`src/rtl/ap_mmio_ctrl.sv`:
```
// ap_mmio_ctrl: MMIO front end for one AP_s associative processor core.
// Decodes word-addressed requests into core strobes, settings and a run FSM.
module ap_mmio_ctrl #(
    parameter int WORD_SIZE  = 8,
    parameter int CELL_QUANT = 128,
    parameter int NUM_COLS   = 3,
    parameter int INT_COLS   = 2,
    parameter int TIMEOUT    = 4096,
    parameter int MEM_WORDS  = NUM_COLS * INT_COLS * CELL_QUANT,
    parameter int ADDR_W     = $clog2(MEM_WORDS + 4),
    parameter int CELL_W     = (CELL_QUANT > 1) ? $clog2(CELL_QUANT) : 1,
    parameter int COL_W      = (NUM_COLS > 1) ? $clog2(NUM_COLS) : 1,
    parameter int ICOL_W     = (INT_COLS > 1) ? $clog2(INT_COLS) : 1
) (
    input  logic                 clock,
    input  logic                 reset,
    input  logic                 io_req_valid,
    output logic                 io_req_ready,
    input  logic [ADDR_W-1:0]    io_req_bits_addr,
    input  logic                 io_req_bits_write,
    input  logic [31:0]          io_req_bits_wdata,
    output logic                 io_resp_valid,
    output logic [31:0]          io_resp_bits_data,
    output logic                 irq,
    output logic [CELL_W-1:0]    ap_addr,
    output logic [WORD_SIZE-1:0] ap_data_in,
    output logic                 ap_write_en,
    output logic                 ap_read_en,
    output logic [COL_W-1:0]     ap_sel_col,
    output logic [ICOL_W-1:0]    ap_sel_internal_col,
    output logic [2:0]           ap_cmd,
    output logic                 ap_op_direction,
    output logic                 ap_mode,
    output logic                 ap_rst,
    input  logic [WORD_SIZE-1:0] ap_data_out,
    input  logic                 ap_done
);

    localparam int CNT_W = $clog2(TIMEOUT + 1);

    typedef enum logic [1:0] {S_IDLE, S_RD_WAIT, S_RUN} state_e;

    state_e state_q, state_d;

    logic [CNT_W-1:0]  cnt_q, cnt_d;
    logic [CNT_W-1:0]  cycles_q, cycles_d;
    logic              done_q, done_d;
    logic              to_q, to_d;
    logic              irq_en_q, irq_en_d;
    logic [2:0]        cmd_q, cmd_d;
    logic              dir_q, dir_d;
    logic [COL_W-1:0]  col_q, col_d;
    logic [ICOL_W-1:0] icol_q, icol_d;
    logic              ap_rst_q, ap_rst_d;
    logic              resp_valid_q, resp_valid_d;
    logic [31:0]       resp_data_q, resp_data_d;

    logic [ADDR_W-1:0] col_full, icol_full, cell_full, off;
    logic              is_mem, reg_hit, in_run;
    logic              accept, mem_acc, mem_wr, mem_rd, set_wr, set_rd;
    logic              wr_mode, wr_ctrl, wr_stat;
    logic              soft_rst, start, run_done, run_to;
    logic [31:0]       rdata;
    logic              unused_bits;

    assign col_full  = io_req_bits_addr / ADDR_W'(INT_COLS * CELL_QUANT);
    assign icol_full = (io_req_bits_addr / ADDR_W'(CELL_QUANT)) % ADDR_W'(INT_COLS);
    assign cell_full = io_req_bits_addr % ADDR_W'(CELL_QUANT);
    assign off       = io_req_bits_addr - ADDR_W'(MEM_WORDS);
    assign is_mem    = io_req_bits_addr < ADDR_W'(MEM_WORDS);
    assign reg_hit   = !is_mem && (off < ADDR_W'(4));
    assign in_run    = (state_q == S_RUN);

    assign accept  = io_req_valid & io_req_ready;
    assign mem_acc = accept & is_mem;
    assign mem_wr  = mem_acc & io_req_bits_write;
    assign mem_rd  = mem_acc & ~io_req_bits_write;
    assign set_wr  = accept & reg_hit & io_req_bits_write;
    assign set_rd  = accept & reg_hit & ~io_req_bits_write;

    assign wr_mode = set_wr && (off[1:0] == 2'd0) && (state_q == S_IDLE);
    assign wr_ctrl = set_wr && (off[1:0] == 2'd1);
    assign wr_stat = set_wr && (off[1:0] == 2'd2);

    // Soft reset beats start and any run outcome in the same cycle.
    assign soft_rst = wr_ctrl & io_req_bits_wdata[0];
    assign start    = wr_ctrl & io_req_bits_wdata[1] & ~io_req_bits_wdata[0]
                    & (state_q == S_IDLE);
    assign run_done = in_run & ap_done & ~soft_rst;
    assign run_to   = in_run & ~ap_done & ~soft_rst
                    & (cnt_q == CNT_W'(TIMEOUT - 1));

    assign unused_bits = ^{io_req_bits_wdata, col_full, icol_full, cell_full, off};

    always_ff @(posedge clock or posedge reset) begin
        if (reset) begin
            state_q <= S_IDLE;
        end else begin
            state_q <= state_d;
        end
    end

    always_comb begin
        state_d = state_q;
        case (state_q)
            S_IDLE: begin
                if (mem_rd) begin
                    state_d = S_RD_WAIT;
                end else if (start) begin
                    state_d = S_RUN;
                end
            end
            S_RD_WAIT: state_d = S_IDLE;
            S_RUN: begin
                if (soft_rst || run_done || run_to) begin
                    state_d = S_IDLE;
                end
            end
            default: state_d = S_IDLE;
        endcase
    end

    always_comb begin
        io_req_ready = 1'b0;
        case (state_q)
            S_IDLE:    io_req_ready = 1'b1;
            S_RD_WAIT: io_req_ready = 1'b0;
            S_RUN:     io_req_ready = !is_mem;
            default:   io_req_ready = 1'b0;
        endcase
        if (reset) begin
            io_req_ready = 1'b0;
        end
    end

    always_comb begin
        rdata = '0;
        case (off[1:0])
            2'd0: begin
                rdata[2:0]         = cmd_q;
                rdata[8]           = dir_q;
                rdata[16 +: COL_W] = col_q;
                rdata[24 +: ICOL_W] = icol_q;
            end
            2'd1:    rdata[8]   = irq_en_q;
            2'd2:    rdata[2:0] = {to_q, done_q, in_run};
            default: rdata      = 32'(cycles_q);
        endcase
    end

    always_comb begin
        cnt_d = cnt_q;
        if (start) begin
            cnt_d = '0;
        end else if (in_run) begin
            cnt_d = cnt_q + 1'b1;
        end
        cycles_d = run_done ? (cnt_q + 1'b1) : cycles_q;
        // Set beats write-one-to-clear when both land together.
        done_d   = run_done | (done_q & ~(wr_stat & io_req_bits_wdata[1]));
        to_d     = run_to | (to_q & ~(wr_stat & io_req_bits_wdata[2]));
        irq_en_d = wr_ctrl ? io_req_bits_wdata[8] : irq_en_q;
        cmd_d    = wr_mode ? io_req_bits_wdata[2:0] : cmd_q;
        dir_d    = wr_mode ? io_req_bits_wdata[8] : dir_q;
        col_d    = wr_mode ? io_req_bits_wdata[16 +: COL_W] : col_q;
        icol_d   = wr_mode ? io_req_bits_wdata[24 +: ICOL_W] : icol_q;
        ap_rst_d = soft_rst | run_to;
        resp_valid_d = (accept & ~mem_rd) | (state_q == S_RD_WAIT);
        resp_data_d  = '0;
        if (state_q == S_RD_WAIT) begin
            resp_data_d = 32'(ap_data_out);
        end else if (set_rd) begin
            resp_data_d = rdata;
        end
    end

    always_ff @(posedge clock or posedge reset) begin
        if (reset) begin
            cnt_q        <= '0;
            cycles_q     <= '0;
            done_q       <= 1'b0;
            to_q         <= 1'b0;
            irq_en_q     <= 1'b0;
            cmd_q        <= '0;
            dir_q        <= 1'b0;
            col_q        <= '0;
            icol_q       <= '0;
            ap_rst_q     <= 1'b0;
            resp_valid_q <= 1'b0;
            resp_data_q  <= '0;
        end else begin
            cnt_q        <= cnt_d;
            cycles_q     <= cycles_d;
            done_q       <= done_d;
            to_q         <= to_d;
            irq_en_q     <= irq_en_d;
            cmd_q        <= cmd_d;
            dir_q        <= dir_d;
            col_q        <= col_d;
            icol_q       <= icol_d;
            ap_rst_q     <= ap_rst_d;
            resp_valid_q <= resp_valid_d;
            resp_data_q  <= resp_data_d;
        end
    end

    // Memory accesses steer the column selects; otherwise MODE drives them.
    assign ap_write_en         = mem_wr;
    assign ap_read_en          = mem_rd;
    assign ap_addr             = mem_acc ? cell_full[CELL_W-1:0] : '0;
    assign ap_data_in          = mem_wr ? io_req_bits_wdata[WORD_SIZE-1:0] : '0;
    assign ap_sel_col          = mem_acc ? col_full[COL_W-1:0] : col_q;
    assign ap_sel_internal_col = mem_acc ? icol_full[ICOL_W-1:0] : icol_q;
    assign ap_cmd              = cmd_q;
    assign ap_op_direction     = dir_q;
    assign ap_mode             = in_run;
    assign ap_rst              = ap_rst_q;
    assign irq                 = irq_en_q & (done_q | to_q);
    assign io_resp_valid       = resp_valid_q;
    assign io_resp_bits_data   = resp_data_q;

endmodule

```
`config.mk`:
```
export PLATFORM = ihp-sg13g2
export DESIGN_NAME = ap_mmio_ctrl
export DESIGN_NICKNAME = d
export VERILOG_FILES = /design/src/rtl/ap_mmio_ctrl.sv
export SDC_FILE = /design/constraint.sdc
export NUM_CORES = 1
export LEC_CHECK = 0
export ABC_AREA = 1
export BUFFER_PORTS_ARGS = -buffer_cell sg13g2_buf_2
export CORE_MARGIN = 20
export CORE_UTILIZATION = 54
export CTS_CLUSTER_DIAMETER = 40
export DETAILED_ROUTE_END_ITERATION = 6
export PLACE_DENSITY_LB_ADDON = 0.1
export SETUP_SLACK_MARGIN = 0.2
export SLEW_MARGIN = 20
export SYNTH_ARGS = -nofsm -noshare
export SYNTH_HDL_FRONTEND = slang
export SYNTH_SLANG_ARGS = --single-unit
```
`constraint.sdc`:
```
create_clock -name clock -period 4.2 [get_ports clock]
set_input_delay 0.42 -clock clock [delete_from_list [all_inputs] [get_ports clock]]
set_output_delay 0.42 -clock clock [all_outputs]
set_load 0.005 [all_outputs]
```
# ---- Word level (Yosys, flattened, before mapping)
# Index checks and enable logic that the tools add are counted.
dict set report totals {
  word_cells 91
  ff_bits 72
  memories 0
  romBits 0
  latch_bits 0
  ram_bits 0
  in_bits 55
}
dict set report op_classes {
  addsub 2
  n_reduce_logical 13
  n_div 0
  mux 20
  bitwise 34
  n_eq_ne 7
  shifts 0
  n_mul 0
  n_lt_le_gt_ge 2
}
# operator n
set ops {}
lappend ops {{25-bit 2-to-1 mux} 2}
lappend ops {{13-bit 2-to-1 mux} 2}
lappend ops {{1-bit bitwise AND} 22}
lappend ops {{13-bit by 1-bit adder with 13-bit output, second input constant} 1}
lappend ops {{13-bit by 12-bit equality test with 1-bit output, second input constant} 1}
lappend ops {{10-bit < comparator, second input constant} 1}
lappend ops {{10-bit by 3-bit < comparator with 1-bit output, second input constant} 1}
lappend ops {{2-bit 2-to-1 mux} 5}
lappend ops {{10-bit subtractor, second input constant} 1}
lappend ops {{3-bit case mux with 3 select lines} 1}
lappend ops {{8-bit 2-to-1 mux} 1}
lappend ops {{7-bit 2-to-1 mux} 1}
lappend ops {{1-bit NOT} 7}
lappend ops {{1-bit logical AND} 5}
lappend ops {{5-bit 2-to-1 mux} 1}
lappend ops {{1-bit OR} 5}
lappend ops {{2-bit by 1-bit equality test with 1-bit output, second input constant} 2}
lappend ops {{2-bit equality test, second input constant} 2}
lappend ops {{2-bit zero test} 2}
lappend ops {{4-bit 2-to-1 mux} 1}
lappend ops {{2-bit case mux with 2 select lines} 1}
lappend ops {{1-bit 2-to-1 mux} 3}
lappend ops {{3-bit != test, second input constant} 1}
lappend ops {{1-bit case mux with 3 select lines} 1}
lappend ops {{7 further kinds} 8}

# ---- Logic depth before layout (Yosys ltp)
# Gate-level depths: netlist of the first run.
dict set report depth {
  depth_word 15
  mapped_depth 12
  ltp_nobuf 11
}

# ---- Least setup slack after synthesis of the first run
# Ideal clock, no wire load.
dict set report synth_timing {
  kind {input-to-output}
  startpoint {input port io_req_bits_addr[9]}
  endpoint {output port ap_data_in[0]}
  arrival_time_ps 1175
  n_path_buf 0
  path_stages 10
  t_required_ps 3780
  path_slack_ps 2605
  cell_sequence {nand2_1 > nand2_1 > nand2_1 > inv_1 > nand2_1 > nor2_1 > nor2_1 > nor2_1 > inv_1 > nor2_1}
}
dict set report synth_via {
  elab_chain_len 8
}
# element line
set synth_rtl {}
lappend synth_rtl {{from (decl)} 19} ;# input logic [ADDR_W-1:0] io_req_bits_addr,
lappend synth_rtl {{10-bit < comparator} 70} ;# assign is_mem = io_req_bits_addr < ADDR_W'(MEM_WORDS);
lappend synth_rtl {{1-bit zero test} 128} ;# S_RUN: io_req_ready = !is_mem;
lappend synth_rtl {{1-bit case mux with 2 select lines} 125} ;# case (state_q)
lappend synth_rtl {{1-bit 2-to-1 mux} 131} ;# if (reset) begin
lappend synth_rtl {{named net io_req_ready} 18} ;# output logic io_req_ready,
lappend synth_rtl {{1-bit bitwise AND} 74} ;# assign accept = io_req_valid & io_req_ready;
lappend synth_rtl {{1-bit bitwise AND} 75} ;# assign mem_acc = accept & is_mem;
lappend synth_rtl {{1-bit bitwise AND} 76} ;# assign mem_wr = mem_acc & io_req_bits_write;
lappend synth_rtl {{named net ap_write_en} 27} ;# output logic ap_write_en,
lappend synth_rtl {{8-bit 2-to-1 mux} 211} ;# assign ap_data_in = mem_wr ? io_req_bits_wdata[WORD_SIZE-1:0] : '0;
lappend synth_rtl {{to (decl)} 26} ;# output logic [WORD_SIZE-1:0] ap_data_in,
# The timed path passes the listed nets, and every way through them passes these cells.

# ---- Worst setup path after layout of the first run
dict set report layout_timing {
  startpoint {input port io_req_bits_addr[9]}
  endpoint {output port ap_data_in[1]}
}
dict set report layout_via {
  elab_chain_len 8
}
# element line
set layout_rtl {}
lappend layout_rtl {{10-bit < comparator (*)} 70}
lappend layout_rtl {{1-bit zero test} 128}
lappend layout_rtl {{1-bit case mux with 2 select lines} 125}
lappend layout_rtl {{1-bit 2-to-1 mux} 131}
lappend layout_rtl {{1-bit bitwise AND} 74}
lappend layout_rtl {{1-bit bitwise AND (*)} 75}
lappend layout_rtl {{1-bit bitwise AND (*)} 76}
lappend layout_rtl {{8-bit 2-to-1 mux (*)} 211}
# Every way passes the cells marked *; elsewhere a longest branch is shown, timed or not.

==> results.toml, run 1 <==
[global_route]
grt_max_degree = 9
antenna_found_initial = 0
grt_usage_pct = 7.09
grt-ovfl-total = 0
grt_pass1_vias = 2225
grt_pass1_wl_um = 14300

[pwr]
power_density_mw_per_mm2 = 227
p_leak_nw = 204
finalPower_mw = 1.32
max-vdd-ir-drop_mv = 2.16

[clock_network]
cts_tree = "done"
root_buffer = "buf_4"
clkLatencyLatePin_ns = 0.23
cts_hold_buf = 0
cts_buffers = 9
cts_buffer_depth = 2
cts_setup_buffers = 0
cts.sinks = 56
htree_levels = 3
cts_resized = 0
clkSlewWorstSetupHoldPaths_ns = 0.04

[detailed_routing]
drc = 0
vias = 2200
metal3WireLength_um = 4080
drtAntennaViolNets = 0
wl_metal2_um = 5090
drt_pass1_iterations = 4
viasPerCell = 5.45
drt_iter0_markers = 100
wirelength_um = 9460
wl_metal4_um = 285
routedWlPerCell_um = 23.4

[sta]
clock_skew_ns = 0.00530
period_minus_slack_ns = 1.95
worst_slack_ns = 2.25
final.setup.tns_ns = 0
maxSlewViolCount = 0
fmax_mhz = 513
finalCritPeriodShare_pct = 46.4
rsz0062_at_grt = "no"
setup_viol = 0
whs_ns = 0.290
final_hold_viol_count = 0
drv_fanout = 0
slew-limit-headroom_pct = 83.6
worstMarginPinSlew_ns = 0.411

[place]
pre_cts_slack_ns = 2.22
placed_area_mm2 = 0.00569
portBuffers = 79
place_hpwl_um = 7790
gp_congestion = 0.510

[worst_hold_path]
hold_class = "reg -> reg"
hp-start = "cycles_q[11]$_DFFE_PP0P_"
worstHoldPathCells = 1

[floorplanning]
dieHeight_um = 135
n_tap_cell = 0
coreArea_mm2 = 0.00862
ios = 116
row_count = 24
start_util_pct = 57.1
die_w_um = 135
die-area_mm2 = 0.0184

[cells_and_area]
drive_above_1_share_pct = 22.5
n_antenna_cell = 0
fin_area_mm2 = 0.00582
fin_nets = 461
synthToLayoutAreaGrowth_pct = 18.2

[worst_setup_path]
crit_path_end_kind = "output pin"
cp-start-kind = "input pin"
required_ns = 3.78
arrival_ns = 1.53
worstSetupPathType = "in -> out"
crit_path_start = "io_req_bits_addr[9]"
r2r-start = "state_q[0]$_DFFE_PP0P_"
r2r_cells = 11
crit_fanout = 8

[synth]
synth-seq-cells = 56
ys_seq_area_share_pct = 55.7
synth_area_mm2 = 0.00492
ys.flop_type = "dfrbpq_1"
yosys-top-cells-area = "dfrbpq_1, nand2_1, nand3_1"
ys_warn_count = 1
netlist_top_cells_count = "dfrbpq_1, nand2_1, inv_1"
synth_top_cell_by_area = "dfrbpq_1"
synth_top_area_share_pct = 55.7
synth_most_common_cell = "dfrbpq_1"
synthCells = 308
synth.distinct_cells = 20
avgSynthCellArea_um2 = 16.0

[outcome]
outcome = "finished, final reports clean"

[flow_run]
maxCapViolations = 0
metal layers:
layer	GRT usage, %	share of wire (%)	vias to the layer above
Metal4	0.130	3.0	0
Metal2	17.6	54	950
Metal1	-	-	1209
Metal3	11.4	43	41
Metal5	0	0	-
layout make-up:
type / instances / area [um^2]
Sequential cell: 56 / 2740
Tie cell: 16 / 116
Fill cell: 427 / 2800
Inverter: 31 / 169
Clock buffer: 9 / 131
Multi-Input combinational cell: 196 / 1820
Timing Repair Buffer: 96 / 840
cells in the final DEF (no fill, tap or decap):
cell and n:
a21oi_1 10, a22oi_1 1, and3_1 6, buf_1 17, buf_2 79, buf_4 9, dfrbpq_1 56, inv_1 31
mux2_1 11, nand2_1 55, nand2b_1 1, nand3_1 30, nand4_1 3, nor2_1 24, nor2b_1 16, nor3_1 5
nor3_2 3, o21ai_1 24, tielo 16, xnor2_1 4, xor2_1 3
metrics by stage:
stage               util (%)  std cells
detailed placement      66.0        395
finish                  67.5        404
global placement        66.0        395
floorplan                  -        323
CTS                     67.5        404
global route            67.5        404
state kept, by name, indices dropped and copies added (netlist names):
register           cells
col_q                  2
io_resp_valid          1
io_resp_bits_data     16
ap_cmd                 3
cycles_q              13
ap_rst                 1
done_q                 1
to_q                   1
icol_q                 1
ap_op_direction        1
state_q                2
cnt_q                 13
irq_en_q               1
final timing paths:
kind / end / slack, ns
hold reg to reg: io_resp_bits_data[11]$_DFF_PP0_ / 0.29
setup / recovery: ap_data_in[1] / 2.25
min in group asynchronous: state_q[0]$_DFFE_PP0P_ / 0.49
max in group asynchronous: cnt_q[11]$_DFFE_PP0P_ / 2.96
setup reg to reg: cnt_q[0]$_DFFE_PP0P_ / 2.49
hold / removal: io_resp_bits_data[11]$_DFF_PP0_ / 0.29
power by group:
group / switching, mW / internal [mW]
clock: 0.102 / 0.0790
sequential: 0.0467 / 0.871
combinational: 0.122 / 0.102
kinds of logic (layout without fill, tap and decap cells):
logic type | Yosys count | count (layout) | synth area share [%]
mux | 11 | 11 | 4.05
xor+xnor | 7 | 7 | 2.06
flops | 56 | 56 | 55.7
compound gates | 35 | 35 | 6.48
other cells | 1 | 16 | 0.147
simple gates | 143 | 143 | 24.4
buf+inv | 55 | 136 | 7.11
worst max-delay path, stage by stage:
cell and delay, ns:
buf_2 0.06, nand2_1 0.08, nand2_1 0.04, nand2_1 0.05, inv_1 0.04, nand2_1 0.14, nor2_1 0.12, nor2_1 0.15
nor2_1 0.11, inv_1 0.14, nor2_1 0.09, buf_2 0.09
Power figures use the tool's default switching activity.
==> run 2, diff against run 1 <==
Settings changed: CORE_UTILIZATION 54 to 45.
Clock period 4.2 ns to 1.7 ns, I/O delays scaled along.
==> run 2 against run 1 <==
Die area grew 14%. Cell count grew 4.2%. Register-to-register slack lost 2.2 ns. Clock skew up 0.0060 ns. Design area increased by 2.9%. Sequential power rose by 150%. Sequential share of layout area shrank 1.3 points. Clock power rose to 2.5 times the previous value. Critical path type is now reg -> reg. Critical endpoint is now cycles_q[3]$_DFFE_PP0P_. Largest power group unchanged. Highest routed layer unchanged.
==> results.toml, run 2 (synthesis results as in run 1) <==
[global_route]
grt_pass1_vias = 2312
grt_max_degree = 9
grt_usage_pct = 6.46
grt-ovfl-total = 0
grt_pass1_wl_um = 15100
antenna_found_initial = 0

[detailed_routing]
viasPerCell = 5.39
drt_iter0_markers = 87
drc = 0
drt_pass1_iterations = 4
vias = 2270
wirelength_um = 10100
drtAntennaViolNets = 0
metal3WireLength_um = 4840
routedWlPerCell_um = 24.1
wl_metal2_um = 5220
wl_metal4_um = 91

[sta]
period_minus_slack_ns = 1.39
finalCritPeriodShare_pct = 81.8
maxSlewViolCount = 0
clock_skew_ns = 0.0113
worstMarginPinSlew_ns = 0.259
whs_ns = 0.0722
final.setup.tns_ns = 0
fmax_mhz = 719
slew-limit-headroom_pct = 89.7
final_hold_viol_count = 0
rsz0062_at_grt = "yes"
setup_viol = 0
drv_fanout = 0

[clock_network]
cts.sinks = 56
htree_levels = 3
clkLatencyLatePin_ns = 0.24
cts_tree = "done"
clkSlewWorstSetupHoldPaths_ns = 0.06
cts_buffers = 9
root_buffer = "buf_4"
cts_buffer_depth = 2

[cells_and_area]
drive_above_1_share_pct = 24.5
fin_nets = 478
final_util_pct = 58.5
layout_commonest_cell = "buf_2"
largest_register_ffs = 16
instances_no_fill = 421
num-fill-cells = 564
synthToLayoutAreaGrowth_pct = 21.7
final_cell_mix = "buf_2, dfrbpq_1, nand2_1"
n_antenna_cell = 0

[worst_setup_path]
required_ns = 1.82
max_stage_delay_ns = 0.22
cp-start-kind = "register"
crit_family = "simple AND/OR/NAND/NOR gates"
critPathBufInv = 2
crit_path_cell_trace = "nor2_1, nand2_1, inv_1, nand2_2, nor3_2, nand3_1, nand3_1, buf_4, mux2_1"
crit_fanout = 8
arrival_ns = 1.51
worstSetupPathType = "reg -> reg"
crit_path_end_kind = "register"
slowest_stage = "dfrbpq_2"
crit_top_cell = "nand3_1"

[pwr]
max-vdd-ir-drop_mv = 6.00
p_leak_nw = 293
power_density_mw_per_mm2 = 553

[floorplanning]
row_count = 26
die-area_mm2 = 0.0209
die_w_um = 145
dieHeight_um = 145
n_tap_cell = 0
coreArea_mm2 = 0.0102
ios = 116
start_util_pct = 48.1

[place]
portBuffers = 79
place_hpwl_um = 8290
dp_cells = 405
gp_congestion = 0.591

[outcome]
outcome = "finished, final reports clean"

[flow_run]
maxCapViolations = 0

[worst_hold_path]
hold_class = "in -> reg"
run 2: final timing paths:
path | from | end | slack [ns] | cells past startpoint
min | io_req_bits_write | state_q[0]$_DFFE_PP0P_ | 0.07 | 2
max reg2reg | state_q[0]$_DFFE_PP0P_ | cycles_q[3]$_DFFE_PP0P_ | 0.31 | 9
min reg2reg | cycles_q[12]$_DFFE_PP0P_ | io_resp_bits_data[12]$_DFF_PP0_ | 0.29 | 1
min in group asynchronous | reset | state_q[0]$_DFFE_PP0P_ | 0.28 | 2
max in group asynchronous | reset | cycles_q[12]$_DFFE_PP0P_ | 0.93 | 4
max | state_q[0]$_DFFE_PP0P_ | cycles_q[3]$_DFFE_PP0P_ | 0.31 | 9
run 2: timing repair:
item / in CTS / in global routing
hold buffers: 0 / 0
setup buffers: 0 / 7
setup endpoints to repair: 9 / 45
resized for setup: 5 / 7
pin swaps: 0 / 3
run 2: layout make-up:
cell class / count / area, um^2 / share of cell area, %
flip-flops and latches: 56 / 2750 / 45.8
clock buffers: 9 / 131 / 2.18
inverters: 31 / 171 / 2.85
repair buffers: 113 / 982 / 16.4
multi-input cells: 196 / 1850 / 30.9
tie cells: 16 / 116 / 1.94
run 2: stage by stage:
step / power (mW) / cell area (um^2) / setup slack, ns
2_1_floorplan: 2.66 / 5030 / 0.341
3_3_place_gp: 2.85 / 5770 / 0.236
3_5_place_dp: 2.87 / 5770 / 0.197
4_1_cts: 3.32 / 5910 / 0.183
5_1_grt: 3.46 / 5990 / 0.185
6_report: 3.32 / 5990 / 0.310
run 2: worst register-to-register path, stage delays in order (launching register included):
cell,delay [ns]
dfrbpq_2,0.22
nor2_1,0.07
nand2_1,0.06
inv_1,0.06
nand2_2,0.09
nor3_2,0.18
nand3_1,0.16
nand3_1,0.12
buf_4,0.15
mux2_1,0.16
run 2: power breakdown:
| part | switching (mW) | internal, mW | total (mW) |
|---|---|---|---|
| clock | 0.263 | 0.195 | 0.459 |
| combinational | 0.316 | 0.271 | 0.587 |
| sequential | 0.118 | 2.15 | 2.27 |
| total | 0.697 | 2.62 | 3.32 |
run 2: per-layer routing:
metal   part of all wire (%)  vias up  global-route usage (%)
Metal4                  0.90        0                       0
Metal2                    51     1006                    15.1
Metal5                     0        -                       0
Metal1                     -     1239                       -
Metal3                    48       25                    11.2
==> run 3, diff against run 2 <==
Settings changed: CORE_UTILIZATION 45 to 50.
Clock period 1.7 ns to 1.4 ns, I/O delays scaled along.
==> run 3 against run 2 <==
Hold slack worse by 0.021 ns. Clock power increased by 36%. Worst setup slack got worse by 0.25 ns. Cell count grew 12%. Register-to-register slack worse by 0.23 ns. Via count increased by 8.9%. Wire length grew 2.0%. Critical path type is now reg -> out. Critical endpoint is now ap_addr[1]. Largest cell class unchanged.
==> results.toml, run 3 (synthesis results as in run 1) <==
[floorplanning]
die-area_mm2 = 0.0194
dieHeight_um = 139
ios = 116
n_tap_cell = 0
row_count = 25
start_util_pct = 52.7
die_w_um = 139
coreArea_mm2 = 0.00934

[cells_and_area]
largest_register_ffs = 16
fin_area_mm2 = 0.00658
n_antenna_cell = 0
final_cell_mix = "buf_2, buf_1, dfrbpq_1"
layout_commonest_cell = "buf_2"
num-fill-cells = 455
drive_above_1_share_pct = 33.8
synthToLayoutAreaGrowth_pct = 33.6
fin_nets = 520

[worst_setup_path]
crit_family = "buffers and inverters"
max_stage_delay_ns = 0.19
crit_path_start = "state_q[0]$_DFFE_PP0P_"
slowest_stage = "dfrbpq_2"
crit_path_cell_trace = "nor2_2, nand2_2, inv_2, nand2_2, buf_8, nor2_2, nor2_2, buf_2, buf_2, buf_2, nor2b_1, buf_2"
critPathBufInv = 6
r2r-start = "state_q[0]$_DFFE_PP0P_"
crit_fanout = 3
cp-start-kind = "register"
worstSetupPathType = "reg -> out"
crit_top_cell = "buf_2"
crit_path_end_kind = "output pin"
rrSetupSlack_ns = 0.08
arrival_ns = 1.20
required_ns = 1.26

[sta]
worst_slack_ns = 0.0563
fmax_mhz = 744
slew-limit-headroom_pct = 90.8
worstMarginPinSlew_ns = 0.232
finalCritPeriodShare_pct = 96.0
rsz0062_at_grt = "yes"
maxSlewViolCount = 0
drv_fanout = 0
period_minus_slack_ns = 1.34
clock_skew_ns = 0.00746
setup_viol = 0
final_hold_viol_count = 0

[global_route]
grt_max_degree = 9
grt_pass1_wl_um = 15800
antenna_found_initial = 0
grt_usage_pct = 7.30
grt_pass1_vias = 2592
grt-ovfl-total = 0

[clock_network]
cts.sinks = 56
htree_levels = 3
clkLatencyLatePin_ns = 0.24
cts_hold_buf = 0
clkSlewWorstSetupHoldPaths_ns = 0.05
cts_buffer_depth = 2
cts_buffers = 9
root_buffer = "buf_4"
cts_tree = "done"

[detailed_routing]
viasPerCell = 5.26
wl_metal2_um = 5290
wirelength_um = 10400
metal3WireLength_um = 4800
routedWlPerCell_um = 22.0
drc = 0
drt_iter0_markers = 105
drt_pass1_iterations = 5
vias = 2473
drtAntennaViolNets = 0
wl_metal4_um = 259

[worst_hold_path]
hold_class = "in -> reg"
hp-start = "io_req_bits_write"

[pwr]
p_leak_nw = 211
power_density_mw_per_mm2 = 643
finalPower_mw = 4.23
max-vdd-ir-drop_mv = 7.90

[place]
pre_cts_slack_ns = 0.0247
gp_congestion = 0.567
portBuffers = 79
place_hpwl_um = 8070
placed_area_mm2 = 0.00586

[outcome]
outcome = "finished, final reports clean"

[flow_run]
maxCapViolations = 0
run 3: cell types whose count changed in the layout (fill, tap and decap cells not counted), sizes merged:
cell  change
buf      +49
run 3: routing by layer:
| metal | vias to the layer above | global-route usage, % | part of all wire [%] |
|---|---|---|---|
| Metal5 | - | 0 | 0 |
| Metal3 | 48 | 12.4 | 46 |
| Metal4 | 0 | 0 | 2.5 |
| Metal1 | 1334 | - | - |
| Metal2 | 1091 | 17.4 | 51 |
run 3: area by class of cell:
type                       count  area (um^2)  area share (%)
tie                           16          116            1.76
clock buffer                  16          181            2.76
multi-input combinational    196         1950            29.7
inverter                      31          185            2.81
sequential                    56         2750            41.8
timing repair buffer         155         1400            21.2
run 3: path summary, 6_finish.rpt:
kind,to,cells after the start
worst max-delay path,ap_addr[1],12
worst min-delay path,state_q[0]$_DFFE_PP0P_,2
worst max register to register,irq_en_q$_DFFE_PP0P_,14
worst min register to register,cycles_q[10]$_DFFE_PP0P_,2
max in group asynchronous,cnt_q[10]$_DFFE_PP0P_,4
min in group asynchronous,io_resp_bits_data[0]$_DFF_PP0_,2
run 3: power by group:
part,internal [mW],switching (mW)
logic,0.409,0.448
clock network,0.293,0.333
registers,2.62,0.128
run 3: timing repair:
item	in CTS	in global routing
pin swaps	15	16
resized for setup	30	27
gates cloned	0	0
endpoints found under the setup margin	52	66
setup buffers	38	5
run 3: per-stage QoR:
stage                     util (%)  instances  hold slack [ns]  TNS [ns]
after floorplan                  -        323            0.196         0
final                         70.4        470           0.0509         0
after global routing          70.4        470           0.0321    -0.224
after global placement        62.7        411            0.279         0
after CTS                     69.0        465           0.0445         0
after detailed placement      62.7        411            0.276         0
